File: src/rtl/if_fetch_unit_pkg.sv
`default_nettype none
// ============================================================================
// Package   : common_defs
// Purpose   : Shared constants, types and helpers for the instruction fetch
//             unit (buffer entry layout, NOP encoding, PC increment).
// Revision  : 1.0 - initial release
// ============================================================================
package common_defs;

  localparam int          INSTR_W   = 32;
  localparam logic [31:0] NOP_INSTR = 32'h0000_0000;
  localparam logic [31:0] PC_INC    = 32'd4;

  // One fetch-buffer entry as presented to IF/ID.
  typedef struct packed {
    logic [31:0]        pc_plus4;
    logic [INSTR_W-1:0] instr;
  } fetch_entry_t;

  // Force an address onto a word boundary.
  function automatic logic [31:0] word_align(input logic [31:0] addr);
    return addr & ~32'h0000_0003;
  endfunction

endpackage
`default_nettype wire

File: src/rtl/if_fetch_unit_if.sv
`default_nettype none
// ============================================================================
// Interface : if_fetch_unit_if
// Purpose   : Instruction-memory request/response channel.
//   req    - request valid            (fetch unit -> memory)
//   addr   - word-aligned address     (fetch unit -> memory)
//   ready  - request accepted         (memory -> fetch unit)
//   rvalid - in-order response valid  (memory -> fetch unit)
//   rdata  - instruction word         (memory -> fetch unit)
// Revision  : 1.0 - initial release
// ============================================================================
interface if_fetch_unit_if;
  import common_defs::*;

  logic               req;
  logic [31:0]        addr;
  logic               ready;
  logic               rvalid;
  logic [INSTR_W-1:0] rdata;

  modport master (output req, output addr, input ready, input rvalid, input rdata);
  modport slave  (input req, input addr, output ready, output rvalid, output rdata);

endinterface
`default_nettype wire

File: src/rtl/if_fetch_unit_fetch_buf_fifo.sv
`default_nettype none
// ============================================================================
// Module    : fetch_buf_fifo
// Purpose   : Small synchronous FIFO with a synchronous clear. Head entry is
//             presented combinationally (show-ahead).
// Ports     : clk, reset (async active-low), clear (drop all entries),
//             push/push_data, pop, head_data, count (0..DEPTH)
// Notes     : Push while full is ignored unless a pop frees the slot in the
//             same cycle; pop while empty is ignored. DEPTH is a power of two.
// Revision  : 1.0 - initial release
// ============================================================================
module fetch_buf_fifo #(
  parameter int WIDTH = 64,
  parameter int DEPTH = 2
) (
  input  logic                   clk,
  input  logic                   reset,
  input  logic                   clear,
  input  logic                   push,
  input  logic [WIDTH-1:0]       push_data,
  input  logic                   pop,
  output logic [WIDTH-1:0]       head_data,
  output logic [$clog2(DEPTH):0] count
);

  localparam int                PTR_W   = $clog2(DEPTH);
  localparam int                CNT_W   = PTR_W + 1;
  localparam logic [CNT_W-1:0]  C_DEPTH = CNT_W'(DEPTH);
  localparam logic [CNT_W-1:0]  C_ONE   = CNT_W'(1);
  localparam logic [PTR_W-1:0]  C_PONE  = PTR_W'(1);

  logic [WIDTH-1:0] r_mem [DEPTH];
  logic [PTR_W-1:0] r_rd_ptr;
  logic [PTR_W-1:0] r_wr_ptr;
  logic [CNT_W-1:0] r_count;
  logic             w_do_pop;
  logic             w_do_push;

  assign w_do_pop  = pop & (r_count != '0);
  assign w_do_push = push & ((r_count != C_DEPTH) | w_do_pop);

  always_ff @(posedge clk or negedge reset) begin
    if (!reset) begin
      r_rd_ptr <= '0;
      r_wr_ptr <= '0;
      r_count  <= '0;
    end else if (clear) begin
      r_rd_ptr <= '0;
      r_wr_ptr <= '0;
      r_count  <= '0;
    end else begin
      if (w_do_push) r_wr_ptr <= r_wr_ptr + C_PONE;
      if (w_do_pop)  r_rd_ptr <= r_rd_ptr + C_PONE;
      case ({w_do_push, w_do_pop})
        2'b10:   r_count <= r_count + C_ONE;
        2'b01:   r_count <= r_count - C_ONE;
        default: r_count <= r_count;
      endcase
    end
  end

  // Storage needs no reset: entries are only observed while counted valid.
  always_ff @(posedge clk) begin
    if (w_do_push && !clear) r_mem[r_wr_ptr] <= push_data;
  end

  assign head_data = r_mem[r_rd_ptr];
  assign count     = r_count;

endmodule
`default_nettype wire

File: src/rtl/if_fetch_unit.sv
`default_nettype none
// ============================================================================
// Module    : if_fetch_unit
// Purpose   : Producer side of the IF/ID register. Owns the PC, issues in-order
//             instruction-memory requests, buffers returned words and presents
//             {pc_plus4, instruction} to IF/ID.
// Ports     : clk, reset (async active-low)
//             pc_write            - IF/ID advance enable (0 = stall)
//             redirect/redirect_pc- taken branch/jump, same net as IF/ID flush
//             imem                - memory channel (master modport)
//             pc_plus4_out, instruction_out, fetch_valid - head entry to IF/ID
// Revision  : 1.0 - initial release
// ============================================================================
module if_fetch_unit
  import common_defs::*;
#(
  parameter logic [31:0] RESET_PC  = 32'h0000_0000,
  parameter int          BUF_DEPTH = 2
) (
  input  logic                clk,
  input  logic                reset,
  input  logic                pc_write,
  input  logic                redirect,
  input  logic [31:0]         redirect_pc,
  if_fetch_unit_if.master     imem,
  output logic [31:0]         pc_plus4_out,
  output logic [INSTR_W-1:0]  instruction_out,
  output logic                fetch_valid
);

  localparam int               CNT_W   = $clog2(BUF_DEPTH) + 1;
  localparam logic [CNT_W-1:0] C_ONE   = CNT_W'(1);
  localparam logic [CNT_W:0]   C_LIMIT = (CNT_W + 1)'(BUF_DEPTH);

  logic [31:0]      r_fetch_pc;
  logic [CNT_W-1:0] r_outstanding;
  logic [CNT_W-1:0] r_drop_cnt;

  fetch_entry_t     w_buf_head;
  fetch_entry_t     w_buf_in;
  logic [CNT_W-1:0] w_buf_count;
  logic [31:0]      w_tag_head;
  logic [CNT_W-1:0] w_tag_count;

  logic             w_pop;
  logic             w_hs;
  logic             w_rsp;
  logic             w_rsp_drop;
  logic             w_rsp_keep;
  logic [CNT_W:0]   w_credit_used;
  logic [CNT_W-1:0] w_out_after_rsp;

  assign fetch_valid = (w_buf_count != '0);
  assign w_pop       = fetch_valid & pc_write & ~redirect;

  // The entry popped this cycle frees its slot immediately; counting it keeps
  // a two-entry buffer streaming one instruction per cycle at latency 1.
  assign w_credit_used = {1'b0, w_buf_count} + {1'b0, r_outstanding}
                       - {{CNT_W{1'b0}}, w_pop};

  assign imem.req  = reset & ~redirect & (w_credit_used < C_LIMIT);
  assign imem.addr = r_fetch_pc;
  assign w_hs      = imem.req & imem.ready;

  // A response with nothing outstanding is a protocol error and is ignored.
  assign w_rsp      = imem.rvalid & (r_outstanding != '0);
  assign w_rsp_drop = w_rsp & (r_drop_cnt != '0);
  assign w_rsp_keep = w_rsp & (r_drop_cnt == '0) & ~redirect & (w_tag_count != '0);

  assign w_out_after_rsp = r_outstanding - (w_rsp ? C_ONE : '0);

  always_ff @(posedge clk or negedge reset) begin
    if (!reset) begin
      r_fetch_pc    <= RESET_PC;
      r_outstanding <= '0;
      r_drop_cnt    <= '0;
    end else if (redirect) begin
      // Everything still in flight belongs to the abandoned path. The drop
      // count is the whole outstanding total (it already includes any earlier
      // stale requests), so back-to-back redirects never double count.
      r_fetch_pc    <= word_align(redirect_pc);
      r_outstanding <= w_out_after_rsp;
      r_drop_cnt    <= w_out_after_rsp;
    end else begin
      if (w_hs) r_fetch_pc <= r_fetch_pc + PC_INC;
      r_outstanding <= w_out_after_rsp + (w_hs ? C_ONE : '0);
      if (w_rsp_drop) r_drop_cnt <= r_drop_cnt - C_ONE;
    end
  end

  // Tags hold the PC of each live (non-dropped) request, oldest first; stale
  // responses always precede live ones, so they never consume a tag.
  fetch_buf_fifo #(
    .WIDTH (32),
    .DEPTH (BUF_DEPTH)
  ) u_tag_fifo (
    .clk       (clk),
    .reset     (reset),
    .clear     (redirect),
    .push      (w_hs),
    .push_data (r_fetch_pc),
    .pop       (w_rsp_keep),
    .head_data (w_tag_head),
    .count     (w_tag_count)
  );

  assign w_buf_in.pc_plus4 = w_tag_head + PC_INC;
  assign w_buf_in.instr    = imem.rdata;

  fetch_buf_fifo #(
    .WIDTH ($bits(fetch_entry_t)),
    .DEPTH (BUF_DEPTH)
  ) u_fetch_buf (
    .clk       (clk),
    .reset     (reset),
    .clear     (redirect),
    .push      (w_rsp_keep),
    .push_data (w_buf_in),
    .pop       (w_pop),
    .head_data (w_buf_head),
    .count     (w_buf_count)
  );

  assign pc_plus4_out    = fetch_valid ? w_buf_head.pc_plus4 : 32'h0;
  assign instruction_out = fetch_valid ? w_buf_head.instr    : NOP_INSTR;

endmodule
`default_nettype wire
File: src/flat_wrapper.sv
// flat-port wrapper written by rule: the top's interface ports become plain ports
module if_fetch_unit_flat import common_defs::*;
#(
  parameter logic [31:0] RESET_PC  = 32'h0000_0000,
  parameter int          BUF_DEPTH = 2
)
  (clk, reset, pc_write, redirect, redirect_pc, pc_plus4_out, instruction_out, fetch_valid, imem_req, imem_addr, imem_ready, imem_rvalid, imem_rdata);
  if_fetch_unit_if imem_i ();
  input  logic clk;
  input  logic reset;
  input  logic pc_write;
  input  logic redirect;
  input  logic [31:0] redirect_pc;
  output logic [31:0] pc_plus4_out;
  output logic [INSTR_W-1:0] instruction_out;
  output logic fetch_valid;
  output wire logic [$bits(imem_i.req)-1:0] imem_req;
  output wire logic [$bits(imem_i.addr)-1:0] imem_addr;
  input wire logic [$bits(imem_i.ready)-1:0] imem_ready;
  input wire logic [$bits(imem_i.rvalid)-1:0] imem_rvalid;
  input wire logic [$bits(imem_i.rdata)-1:0] imem_rdata;
  assign imem_req = imem_i.req;
  assign imem_addr = imem_i.addr;
  assign imem_i.ready = imem_ready;
  assign imem_i.rvalid = imem_rvalid;
  assign imem_i.rdata = imem_rdata;
  if_fetch_unit #(.RESET_PC(RESET_PC), .BUF_DEPTH(BUF_DEPTH)) u_core (.clk(clk), .reset(reset), .pc_write(pc_write), .redirect(redirect), .redirect_pc(redirect_pc), .imem(imem_i), .pc_plus4_out(pc_plus4_out), .instruction_out(instruction_out), .fetch_valid(fetch_valid));
endmodule
File: config.mk
export PLATFORM = asap7
export DESIGN_NAME = if_fetch_unit_flat
export DESIGN_NICKNAME = d
export VERILOG_FILES = /design/src/rtl/if_fetch_unit_pkg.sv /design/src/rtl/if_fetch_unit_if.sv /design/src/rtl/if_fetch_unit_fetch_buf_fifo.sv /design/src/rtl/if_fetch_unit.sv /design/src/flat_wrapper.sv
export SDC_FILE = /design/constraint.sdc
export NUM_CORES = 1
export LEC_CHECK = 0
export BUFFER_PORTS_ARGS = -buffer_cell BUFx2_ASAP7_75t_R
export CORE_MARGIN = 1
export CORE_UTILIZATION = 39
export CORNER = TC
export CTS_BUF_LIST = BUFx4_ASAP7_75t_R
export DETAILED_ROUTE_END_ITERATION = 12
export PLACE_DENSITY = 0.6
export RECOVER_POWER = 100
export SYNTH_ARGS = -nofsm -noshare
export SYNTH_HDL_FRONTEND = slang
export SYNTH_SLANG_ARGS = --single-unit
File: constraint.sdc
# times in ps, capacitances in fF
create_clock -name clk -period 520 [get_ports clk]
set_input_delay 26 -clock clk [delete_from_list [all_inputs] [get_ports clk]]
set_output_delay 26 -clock clk [all_outputs]
set_load 3 [all_outputs]
# Yosys cells after proc, flatten, opt, wreduce, memory -nomap -nowiden
# Memory sizes are Yosys's and may differ from the RTL's.
# Cells that the tools add are included.
[totals]
ramBits = 192
wordCells = 91
regBits = 44
n_memories = 2
inputBits = 70
[op_classes]
n_mux = 25
n_addsub = 15
reduce_logical = 16
eq_ne = 6
n_lt_le_gt_ge = 1
n_bitwise = 17
[memory_table]
columns = ["memory", "words", "word_bits", "rd", "rd_clocked_by_memory_dff", "write_ports", "line_no", "source"]
rows = [
  ["u_core.u_fetch_buf.r_mem", 2, 64, 1, 0, 1, "if_fetch_unit_fetch_buf_fifo.sv:32", "logic [WIDTH-1:0] r_mem [DEPTH];"],
  ["u_core.u_tag_fifo.r_mem", 2, 32, 1, 0, 1, "if_fetch_unit_fetch_buf_fifo.sv:32", ""],
]
[ops]
columns = ["cell", "count"]
rows = [
  ["32-bit 2-to-1 mux", 4],
  ["32-bit by 3-bit adder with 32-bit output (second input constant)", 2],
  ["2-bit nonzero test", 10],
  ["1-bit AND", 14],
  ["1-bit 2-to-1 mux", 14],
  ["2-bit 2-to-1 mux", 5],
  ["2-bit case mux with 2 select lines", 2],
  ["3-bit nonzero test", 2],
  ["2-bit by 1-bit subtractor with 2-bit output (second input constant)", 3],
  ["1-bit adder (second input constant)", 4],
  ["2-bit by 1-bit adder with 2-bit output (second input constant)", 2],
  ["2-bit by 1-bit == test with 1-bit output (second input constant)", 2],
  ["2-bit == test (second input constant)", 2],
  ["2-bit != test (second input constant)", 2],
  ["2-bit by 2-bit adder with 3-bit output", 1],
  ["3-bit by 2-bit < comparator with 1-bit output (second input constant)", 1],
  ["3-bit by 1-bit subtractor with 3-bit output", 1],
  ["2-bit adder", 1],
  ["1-bit logical AND", 2],
  ["2-bit zero test", 1],
  ["1-bit OR", 2],
  ["2-bit subtractor", 1],
  ["1-bit zero test", 1],
  ["1-bit inverter", 1],
]

# Longest topological paths before layout
# Gate-level depths: netlist of run 1.
[depth]
depth_word = 11
mapped_depth = 11
ltp_nobuf = 7

# Hierarchy
# Synthesis of run 1 repeated with hierarchy kept, for this count alone.
[hier_totals]
hier_cells = 1515
area_unflattened_um2 = 182.921
[modules_own_cells]
columns = ["module", "area_per_inst_um2", "cells_per_inst", "instances"]
rows = [
  ["fetch_buf_fifo (u_core.u_fetch_buf)", 89.084, 732, 1],
  ["if_fetch_unit", 47.239, 403, 1],
  ["fetch_buf_fifo (u_core.u_tag_fifo)", 46.598, 380, 1],
]

# Least setup slack after synthesis of run 1
# OpenSTA, ideal clock, no wires.
[synth_path]
path_kind = "reg-to-reg"
start = "reg u_core.u_tag_fifo.r_rd_ptr"
end = "mem u_core.u_fetch_buf.r_mem[0][59]"
setup_time_ps = 18.1
period_less_slack_ps = 401.5
path_slack_ps = 118.5
path_stages_with_launch = 11
arrival_time_ps = 383.4
n_path_buf = 3
cell_sequence = "DFFASRHQNx1 BUFx2 AND2x2 AO21x1 OR4x1 BUFx3 OR3x1 BUFx2 OR4x1 XOR2x2 OA21x2"
[synth_between]
elab_chain_len = 2
[synth_rtl]
columns = ["element", "line_no", "source"]
rows = [
  ["start, declared", "if_fetch_unit_fetch_buf_fifo.sv:33", "logic [PTR_W-1:0] r_rd_ptr;"],
  ["start signal, assigned", "if_fetch_unit_fetch_buf_fifo.sv:53", "if (w_do_pop) r_rd_ptr <= r_rd_ptr + C_PONE;"],
  ["memory 2 x 32 bit", "n/a", ""],
  ["32-bit by 3-bit adder with 32-bit output", "if_fetch_unit.sv:107", "assign w_buf_in.pc_plus4 = w_tag_head + PC_INC;"],
  ["end, declared", "if_fetch_unit_fetch_buf_fifo.sv:32", ""],
]
# Every way passes these cells.

# Final worst setup path of run 1
[layout_path]
start = "reg u_core.r_outstanding[0]"
end = "mem u_core.u_fetch_buf.r_mem[0][13]"
[layout_between]
elab_chain_len = 9
[layout_rtl]
columns = ["element", "line_no", "source"]
rows = [
  ["start, declared", "if_fetch_unit.sv:36", "logic [CNT_W-1:0] r_outstanding;"],
  ["start signal, assigned", "if_fetch_unit.sv:82", "r_outstanding <= w_out_after_rsp;"],
  ["start signal, assigned", "if_fetch_unit.sv:86", "r_outstanding <= w_out_after_rsp + (w_hs ? C_ONE : '0);"],
  ["2-bit nonzero test", "if_fetch_unit.sv:66", "assign w_rsp = imem.rvalid & (r_outstanding != '0);"],
  ["1-bit AND", "if_fetch_unit.sv:66", ""],
  ["1-bit AND (3 in a row)", "if_fetch_unit.sv:68", "assign w_rsp_keep = w_rsp & (r_drop_cnt == '0) & ~redirect & (w_tag_count != '0);"],
  ["1-bit AND", "if_fetch_unit_fetch_buf_fifo.sv:40", "assign w_do_push = push & ((r_count != C_DEPTH) | w_do_pop);"],
  ["1-bit logical AND", "if_fetch_unit_fetch_buf_fifo.sv:64", "if (w_do_push && !clear) r_mem[r_wr_ptr] <= push_data;"],
  ["1-bit 2-to-1 mux", "if_fetch_unit_fetch_buf_fifo.sv:64", ""],
  ["1-bit 2-to-1 mux (implied by the code)", "if_fetch_unit_fetch_buf_fifo.sv:64", ""],
]
# Every way passes these cells.

==> results_dict.tcl, run 1 <==
set metrics [dict create \
    boundaryPins 168 \
    synth-seq-area-share 0.4242 \
    routed_wl_um 3620 \
    ant_nets 0 \
    drive_above_1_share 0.4906 \
    synth_fa_ha_area_frac 0 \
    port_buffers 161 \
    design_area_sq_um 204.2 \
    holdBufCountCts 265 \
    slew_headroom 0.1120 \
    hold_path_class "input pin to flop" \
    die_w_um 22.51 \
    grt_max_degree 125 \
    cts_tree "done" \
    synth.most_common_cell "DFFHQNx1" \
    yosys_warnings 1 \
    stdcell_count 1901 \
    path_max_fanout 20 \
    total_power_mw 1.555 \
    synth_commonest_cells "DFFHQNx1, AO21x1, NAND2x1" \
    worstPathArrival_ps 549 \
    synth_top_area_frac 0.3271 \
    yosysUniqueCellTypes 37 \
    numCtsBuffers 42 \
    post-synth-top-area-cell "DFFHQNx1" \
    start_kind "flop" \
    grt-ovfl-total 0 \
    worst_pin_slew_ps 284.2 \
    htreeDepth 2 \
    synth-xor-area-share 0.03724 \
    grt_pass1_vias 11750 \
    total_leakage_power_nw 187.6 \
    hold_viol_final 0 \
    slowest_delay_ps 91 \
    finalCriticalPeriod_ps 458.2 \
    synth-simple-area-share 0.2276 \
    rsz0062_at_grt "no" \
    synth_comb_area_leader "compound AO/OA/AOI/OAI gates" \
    crit_slowest_cell "DFFASRHQNx1" \
    drtIter0Drc 245 \
    drc_errors 0 \
    num_rows 75 \
    cts_setup_buffers 0 \
    cts.root.buffer_cell "BUFx4" \
    vias 12430 \
    antenna-diode-count 0 \
    status "finished clean" \
    ir_worst_vdd_v 0.002025 \
    die_area_sq_um 506.6 \
    synthCells 1272 \
    setup_viol 0 \
    ys_ff_latch 226 \
    clk_path_buf_depth 3 \
    cp-end-kind "flop" \
    skew_ps 6.638 \
    placed_cells 1557 \
    core-area_sq_um 414.4 \
    powerDensity_mw_per_mm2 7613 \
    die_h_um 22.51 \
    dpl_cell_area_sq_um 177.7 \
    grt_pass1_wl_um 5786 \
    synthToLayoutAreaGrowth_pct 24.49 \
    nets 1793 \
    max_cap_violations 0 \
    drv_slew 0 \
    ys.flop_type "DFFHQNx1" \
    fillCellCount 2140 \
    clk_latency_ps 96 \
    cts.sinks 226 \
    syn_avg_cell_area_sq_um 0.1290 \
    routedWlPerCell_um 1.904 \
    path_clk_slew_ps 17 \
    cp.required_ps 611 \
    ys_async_sr_fraction 0.1858 \
    synth-compound-area-share 0.2388 \
    syn_area_sq_um 164.0 \
    first_pass_iters 4 \
    gp_congestion 0.5169 \
    via_per_inst 6.540 \
    path_cells "AND2x2 > OR4x1 > AO21x1 > NOR2x1 > AND2x2 > BUFx2 > NOR2x1 > AO21x1 > BUFx2" \
    finalCritPeriodShare 0.8811 \
    post_cts_resize_count 0 \
    grtUsageTotal 0.08632 \
    fmax_mhz 2182 \
    dp_hpwl_um 2316 \
    fin_tns_setup_ps 0 \
    worstSetupPathType "flop to flop" \
    synth.area.top_cells "DFFHQNx1, DFFASRHQNx1, AO21x1" \
    start_util 0.3958 \
    hold_slack_ps 9.744 \
]
## registers in the layout, summed over array words and instances (netlist names)
signal,cells
u_core.imem.addr,30
u_core.u_fetch_buf.r_wr_ptr,1
u_core.u_fetch_buf.count,2
u_core.u_fetch_buf.r_mem,124
u_core.u_tag_fifo.r_wr_ptr,1
u_core.u_tag_fifo.r_rd_ptr,1
u_core.u_tag_fifo.r_mem,60
u_core.u_fetch_buf.r_rd_ptr,1
u_core.r_outstanding,2
u_core.u_tag_fifo.count,2
u_core.r_drop_cnt,2
## stage by stage
step           utilization  setup slack [ps]
4_1_cts             0.4924             77.47
2_1_floorplan            -             118.5
3_3_place_gp        0.4289             86.98
6_report            0.4927             61.81
5_1_grt             0.4927             37.94
3_5_place_dp        0.4289             85.69
## cell families (layout without fill, tap and decap cells)
kind of cell	count (synthesis)	after routing
and+or+nand+nor	419	419
AOI/OAI and AO/OA	381	381
other	2	46
DFF	226	226
buffers and inverters	206	641
xor gates and xnor gates	38	38
## cells in the final DEF, fill, tap and decap left out, types with 2 or more instances in the layout
cell / synthesis / final
AO21x1: 157 / 157
OA31x2: 2 / 2
XNOR2x2: 18 / 18
OAI21x1: 9 / 9
NAND2x1: 156 / 156
BUFx4: 0 / 64
INVx2: 0 / 8
TIEHIx1: 1 / 42
OR3x1: 34 / 35
BUFx3: 4 / 3
AOI221x1: 2 / 2
AO32x1: 17 / 17
AND3x1: 16 / 16
OA222x2: 2 / 2
BUFx6f: 0 / 6
AO221x1: 2 / 2
AND4x1: 2 / 2
INVx1: 114 / 114
AO22x1: 3 / 3
OR5x1: 3 / 3
XOR2x2: 19 / 19
AO222x2: 3 / 3
OA21x2: 107 / 107
OR2x2: 29 / 29
NOR2x1: 62 / 62
BUFx2: 88 / 446
AND2x2: 87 / 87
OA211x2: 64 / 64
OR4x1: 26 / 26
DFFHQNx1: 184 / 184
TIELOx1: 1 / 4
DFFASRHQNx1: 42 / 42
OAI22x1: 2 / 2
AOI21x1: 10 / 10
## area by class of cell
class	count	area (sq um)	share of cell area
clock buffer	64	6.532	0.03199
inverter	114	4.986	0.02442
tie	46	2.012	0.009854
timing repair buffer	455	33.65	0.1648
tap	150	4.374	0.02142
clock inverter	8	0.4666	0.002285
sequential	226	69.58	0.3407
multi-input combinational	838	82.60	0.4045
## critical path: cells and delay by family, from the launching register on
kind            cells  cell delay, ps
flops               1              91
buf+inv             2              92
simple gates        5             203
compound gates      2              61
## metal layers
layer	global-route usage	wire length, um	up-vias	share of wire
M5	0.02322	94	0	0.026
M2	0.2051	1515	6649	0.42
M3	0.1677	1679	550	0.46
M6	0	0	0	0
M1	-	-	5122	-
M7	0	0	-	0
M4	0.02681	331	112	0.091
## path summary, 6_finish.rpt
kind | startpoint | end | slack, ps | cells past startpoint
max in group asynchronous | reset | u_core.imem.addr[27] | 440 | 5
min in group asynchronous | reset | u_core.u_fetch_buf.r_rd_ptr | 30 | 5
max | u_core.r_outstanding[0] | u_core.u_fetch_buf.r_mem[0][13] | 62 | 9
min | imem_ready | u_core.imem.addr[2] | 10 | 5
min reg2reg | u_core.u_fetch_buf.r_mem[1][56] | u_core.u_fetch_buf.r_mem[1][56] | 53 | 1
max reg2reg | u_core.r_outstanding[0] | u_core.u_fetch_buf.r_mem[0][13] | 62 | 9
## power breakdown
group	total (mW)	switching [mW]	internal, mW	leakage, nW
combinational	0.411	0.162	0.249	132
sequential	0.732	0.0811	0.651	47.5
clock	0.412	0.191	0.221	8.05
total	1.55	0.434	1.12	188
Power figures use the tool's default switching activity.
==> run 2: changes to the inputs <==
--- a/config.mk
+++ b/config.mk
@@ -7,11 +7,11 @@
 export LEC_CHECK = 0
 export BUFFER_PORTS_ARGS = -buffer_cell BUFx2_ASAP7_75t_R
 export CORE_MARGIN = 1
-export CORE_UTILIZATION = 39
+export CORE_UTILIZATION = 60
 export CORNER = TC
 export CTS_BUF_LIST = BUFx4_ASAP7_75t_R
 export DETAILED_ROUTE_END_ITERATION = 12
-export PLACE_DENSITY = 0.6
+export PLACE_DENSITY = 0.85
 export RECOVER_POWER = 100
 export SYNTH_ARGS = -nofsm -noshare
 export SYNTH_HDL_FRONTEND = slang
==> constraint.sdc (replaced) <==
# times in ps, capacitances in fF
create_clock -name clk -period 520 [get_ports clk]
set_input_delay 104 -clock clk [delete_from_list [all_inputs] [get_ports clk]]
set_output_delay 104 -clock clk [all_outputs]
set_load 3 [all_outputs]
==> results_dict.tcl, run 2 (synthesized netlist as in run 1, its figures left out) <==
set metrics [dict create \
    grt_max_degree 111 \
    status "finished clean" \
    grtUsageTotal 0.1037 \
    clk_latency_ps 93 \
    cts.root.buffer_cell "BUFx4" \
    grt-ovfl-total 0 \
    fmax_mhz 2056 \
    largest_reg_flops 124 \
    start_kind "flop" \
    boundaryPins 168 \
    max_cap_violations 0 \
    ir_worst_vdd_v 0.004278 \
    ant_nets 0 \
    finalCriticalPeriod_ps 486.3 \
    worst_pin_slew_ps 217.6 \
    num_rows 60 \
    grt_pass1_wl_um 4892 \
    cts.sinks 226 \
    placed_cells 1527 \
    cpLargestDelayFamily "flip-flops" \
    synthToLayoutAreaGrowth_pct 11.28 \
    regMostFlops "u_core.u_fetch_buf.r_mem" \
    finalCritPeriodShare 0.9353 \
    cts_setup_buffers 0 \
    grt_pass1_vias 10510 \
    start_util 0.6148 \
    skew_ps 8.180 \
    port_buffers 161 \
    use_m2 0.2648 \
    final_common_cell "DFFHQNx1" \
    htreeDepth 2 \
    hold_viol_final 0 \
    total_power_mw 1.480 \
    numCtsBuffers 39 \
    rsz0062_at_grt "no" \
    min_from "redirect_pc[23]" \
    drive_above_1_share 0.3936 \
    die_area_sq_um 343.5 \
    slew_headroom 0.3199 \
    hold_path_class "input pin to flop" \
    routedWlPerCell_um 1.884 \
    r2r_slack_ps 47 \
    first_pass_iters 4 \
    fillCellCount 1451 \
    die_w_um 18.53 \
    dp_hpwl_um 2053 \
    post_cts_resize_count 0 \
    worstPathArrival_ps 382 \
    drtIter0Drc 344 \
    cp.required_ps 416 \
    total_leakage_power_nw 165.2 \
    drv_slew 0 \
    vias 11610 \
    finalWorstSetupSlack_ps 33.66 \
    m3_usage 0.1908 \
    post-place-ws_ps 68.95 \
    crit_slowest_cell "DFFASRHQNx1" \
    critPathLaunch "u_core.u_fetch_buf.count[0]" \
    core-area_sq_um 266.8 \
    powerDensity_mw_per_mm2 8108 \
    grt.busiest_layer "M2" \
    cp-end-kind "primary output" \
    critPathBufInv 2 \
    via_per_inst 7.296 \
    final_cell_mix "DFFHQNx1, BUFx2, AO21x1" \
    r2r-start "u_core.u_tag_fifo.r_rd_ptr" \
    fin_tns_setup_ps 0 \
    worstSetupPathType "flop to primary output" \
    holdBufCountCts 0 \
    die_h_um 18.53 \
    setup_viol 0 \
    routed_wl_um 2998 \
    antenna-diode-count 0 \
    slowest_delay_ps 86 \
    gr-usage-m4 0.03239 \
    drc_errors 0 \
    path_max_fanout 65 \
    stdcell_count 1591 \
    nets 1518 \
    path_clk_slew_ps 19 \
    cts_tree "done" \
    path_cells "NAND2x1 > BUFx3 > OA211x2 > BUFx2" \
    gp_congestion 0.5500 \
    clk_path_buf_depth 3 \
]
run 2: power breakdown:
group | total, mW | internal [mW] | switching, mW
Combinational | 0.367 | 0.216 | 0.151
Sequential | 0.733 | 0.651 | 0.0829
Clock | 0.380 | 0.200 | 0.180
run 2: worst paths after layout:
kind                                                   end  cells past startpoint
min reg2reg                u_core.u_fetch_buf.r_mem[1][56]                      1
max                                       pc_plus4_out[13]                      4
min in group asynchronous       u_core.u_tag_fifo.r_rd_ptr                      2
max reg2reg                u_core.u_fetch_buf.r_mem[1][59]                      8
min                                   u_core.imem.addr[23]                      2
max in group asynchronous             u_core.imem.addr[26]                      2
run 2: cell type report:
type,count,area [sq um],share of cell area
clock buffers,58,5.919,0.03243
flip-flops and latches,226,69.58,0.3812
repair buffers,183,13.59,0.07445
multi-input cells,838,82.60,0.4525
well taps,120,3.499,0.01917
tie cells,46,2.012,0.01102
inverters,114,4.986,0.02732
clock inverters,6,0.3499,0.001917
run 2: metal layers:
| layer | wire, um | vias to the layer above |
|---|---|---|
| M5 | 95 | 0 |
| M1 | - | 4566 |
| M2 | 1146 | 6211 |
| M4 | 391 | 123 |
| M3 | 1365 | 708 |
| M7 | 0 | - |
| M6 | 0 | 0 |
run 2: metrics by stage:
stage          hold WS (ps)  instance area [sq um]    util
2_1_floorplan         50.68                  166.0       -
3_3_place_gp          52.11                  176.6  0.6618
3_5_place_dp          52.99                  176.6  0.6618
4_1_cts               27.50                  182.8  0.6853
5_1_grt               22.41                  182.5  0.6841
6_report              28.17                  182.5  0.6841
run 2: worst reg2reg max path, stage delays in order, from the launching register on:
cell	delay [ps]
DFFASRHQNx1	76
INVx1	40
BUFx2	67
AO21x1	52
OR5x1	49
OR3x1	62
OR4x1	53
XOR2x2	37
OA21x2	21
==> run 3: changes to the inputs <==
--- a/config.mk
+++ b/config.mk
@@ -6,12 +6,13 @@
 export NUM_CORES = 1
 export LEC_CHECK = 0
 export BUFFER_PORTS_ARGS = -buffer_cell BUFx2_ASAP7_75t_R
+export CAP_MARGIN = 0
 export CORE_MARGIN = 1
-export CORE_UTILIZATION = 60
+export CORE_UTILIZATION = 35
 export CORNER = TC
 export CTS_BUF_LIST = BUFx4_ASAP7_75t_R
 export DETAILED_ROUTE_END_ITERATION = 12
-export PLACE_DENSITY = 0.85
+export PLACE_DENSITY = 0.56
 export RECOVER_POWER = 100
 export SYNTH_ARGS = -nofsm -noshare
 export SYNTH_HDL_FRONTEND = slang
==> results_dict.tcl, run 3 (synthesized netlist as in run 1, its figures left out) <==
set metrics [dict create \
    status "finished clean" \
    path_depth 4 \
    num_rows 79 \
    start_kind "flop" \
    ant_nets 0 \
    path_clk_slew_ps 18 \
    numCtsBuffers 43 \
    core-area_sq_um 460.7 \
    post_cts_resize_count 0 \
    hold_path_class "input pin to flop" \
    fmax_mhz 2079 \
    finalCriticalPeriod_ps 481.0 \
    m3_usage 0.1313 \
    intPower_mw 1.086 \
    routed_wl_um 3473 \
    finalCritPeriodShare 0.9250 \
    gr-usage-m4 0.03235 \
    p_switching_mw 0.4261 \
    m4_length_um 362 \
    clock_power_share 0.273 \
    htreeDepth 2 \
    r2r-start "u_core.r_outstanding[0]" \
    fin_tns_setup_ps 0 \
    grt_max_degree 91 \
    cts.sinks 226 \
    first_pass_iters 2 \
    total_leakage_power_nw 166.2 \
    grt_pass1_vias 10390 \
    cp-end-kind "primary output" \
    die_area_sq_um 559.2 \
    critPathLaunch "u_core.u_fetch_buf.count[0]" \
    port_buffers 161 \
    setup_viol 0 \
    grt.busiest_layer "M2" \
    die_w_um 23.65 \
    slew_headroom 0.1369 \
    route.m3.wl_um 1487 \
    combPwrFrac 0.243 \
    min_from "redirect_pc[23]" \
    fillCellCount 2372 \
    skew_ps 7.048 \
    routedWlPerCell_um 2.118 \
    holdPathStages 2 \
    drive_above_1_share 0.3981 \
    cts_tree "done" \
    cp.required_ps 416 \
    die_h_um 23.65 \
    hold_viol_final 0 \
    worstPathArrival_ps 377 \
    path_cells "NAND2x1 > BUFx3 > OA211x2 > BUFx2" \
    drv_slew 0 \
    boundaryPins 168 \
    cts_setup_buffers 0 \
    swShare 0.2818 \
    holdBufCountCts 0 \
    dp_hpwl_um 2367 \
    critPathBufInv 2 \
    vias 11450 \
    nets 1523 \
    path_max_fanout 65 \
    drc_errors 0 \
    grt-ovfl-total 0 \
    regMostFlops "u_core.u_fetch_buf.r_mem" \
    crit_slowest_cell "DFFASRHQNx1" \
    via_per_inst 6.983 \
    final_cell_mix "DFFHQNx1, BUFx2, AO21x1" \
    use_m2 0.1850 \
    final_common_cell "DFFHQNx1" \
    cts.root.buffer_cell "BUFx4" \
    worstSetupPathType "flop to primary output" \
    start_util 0.3560 \
    rsz0062_at_grt "no" \
    grtUsageTotal 0.07369 \
    gp_congestion 0.5157 \
    largest_reg_flops 124 \
    seq_power_share 0.484 \
    wl_m2_um 1530 \
    r2r_cells 8 \
    synthToLayoutAreaGrowth_pct 12.51 \
    antenna-diode-count 0 \
    worst_pin_slew_ps 276.2 \
    hold_slack_ps 25.63 \
    slowest_delay_ps 86 \
    max_cap_violations 0 \
    clk_path_buf_depth 3 \
    clk_latency_ps 97 \
    ir_worst_vdd_v 0.002794 \
    grt_pass1_wl_um 5389 \
    powerDensity_mw_per_mm2 8194 \
    drtIter0Drc 190 \
    cpLargestDelayFamily "flip-flops" \
]
run 3: changes by cell type in the layout (fill, tap and decap cells not counted), sizes merged:
cell  change
BUF       +6
INV       +5
run 3: layer usage:
layer	share of wire	vias to the layer above
M7	0	-
M6	0	0
M5	0.027	0
M4	0.10	105
M3	0.43	496
M2	0.44	6268
M1	-	4583
run 3: power by group through the flow:
stage / sequential [mW] / combinational (mW) / clock [mW]
after global routing: 0.738 / 0.387 / 0.445
after global placement: 0.749 / 0.365 / 0
final: 0.732 / 0.367 / 0.413
after floorplan: 0.740 / 0.325 / 0
after CTS: 0.732 / 0.369 / 0.422
after detailed placement: 0.749 / 0.368 / 0
run 3: metrics by stage:
| stage | setup WS (ps) | total power [mW] | area, sq um | cells | utilization |
|---|---|---|---|---|---|
| final | 39.02 | 1.512 | 184.5 | 1640 | 0.4005 |
| after global placement | 80.35 | 1.114 | 177.9 | 1566 | 0.3862 |
| after detailed placement | 79.05 | 1.117 | 177.9 | 1566 | 0.3862 |
| after CTS | 35.47 | 1.524 | 185.0 | 1640 | 0.4016 |
| after floorplan | 108.8 | 1.064 | 166.0 | 1316 | - |
| after global routing | 15.00 | 1.569 | 184.5 | 1640 | 0.4005 |
run 3: worst paths after layout:
kind | endpoint | slack (ps)
max in group asynchronous | u_core.imem.addr[26] | 411
max | instruction_out[4] | 39
max reg2reg | u_core.u_fetch_buf.r_mem[0][4] | 44
min in group asynchronous | u_core.imem.addr[4] | 55
min reg2reg | u_core.u_fetch_buf.r_mem[1][56] | 53
min | u_core.imem.addr[23] | 26
run 3: cell type report:
cell class | count | area (sq um) | area share
tie | 46 | 2.012 | 0.01090
multi-input combinational | 838 | 82.60 | 0.4476
clock inverter | 11 | 0.6415 | 0.003476
tap | 158 | 4.607 | 0.02497
inverter | 114 | 4.986 | 0.02702
timing repair buffer | 184 | 13.69 | 0.07419
clock buffer | 63 | 6.430 | 0.03484
sequential | 226 | 69.58 | 0.3770
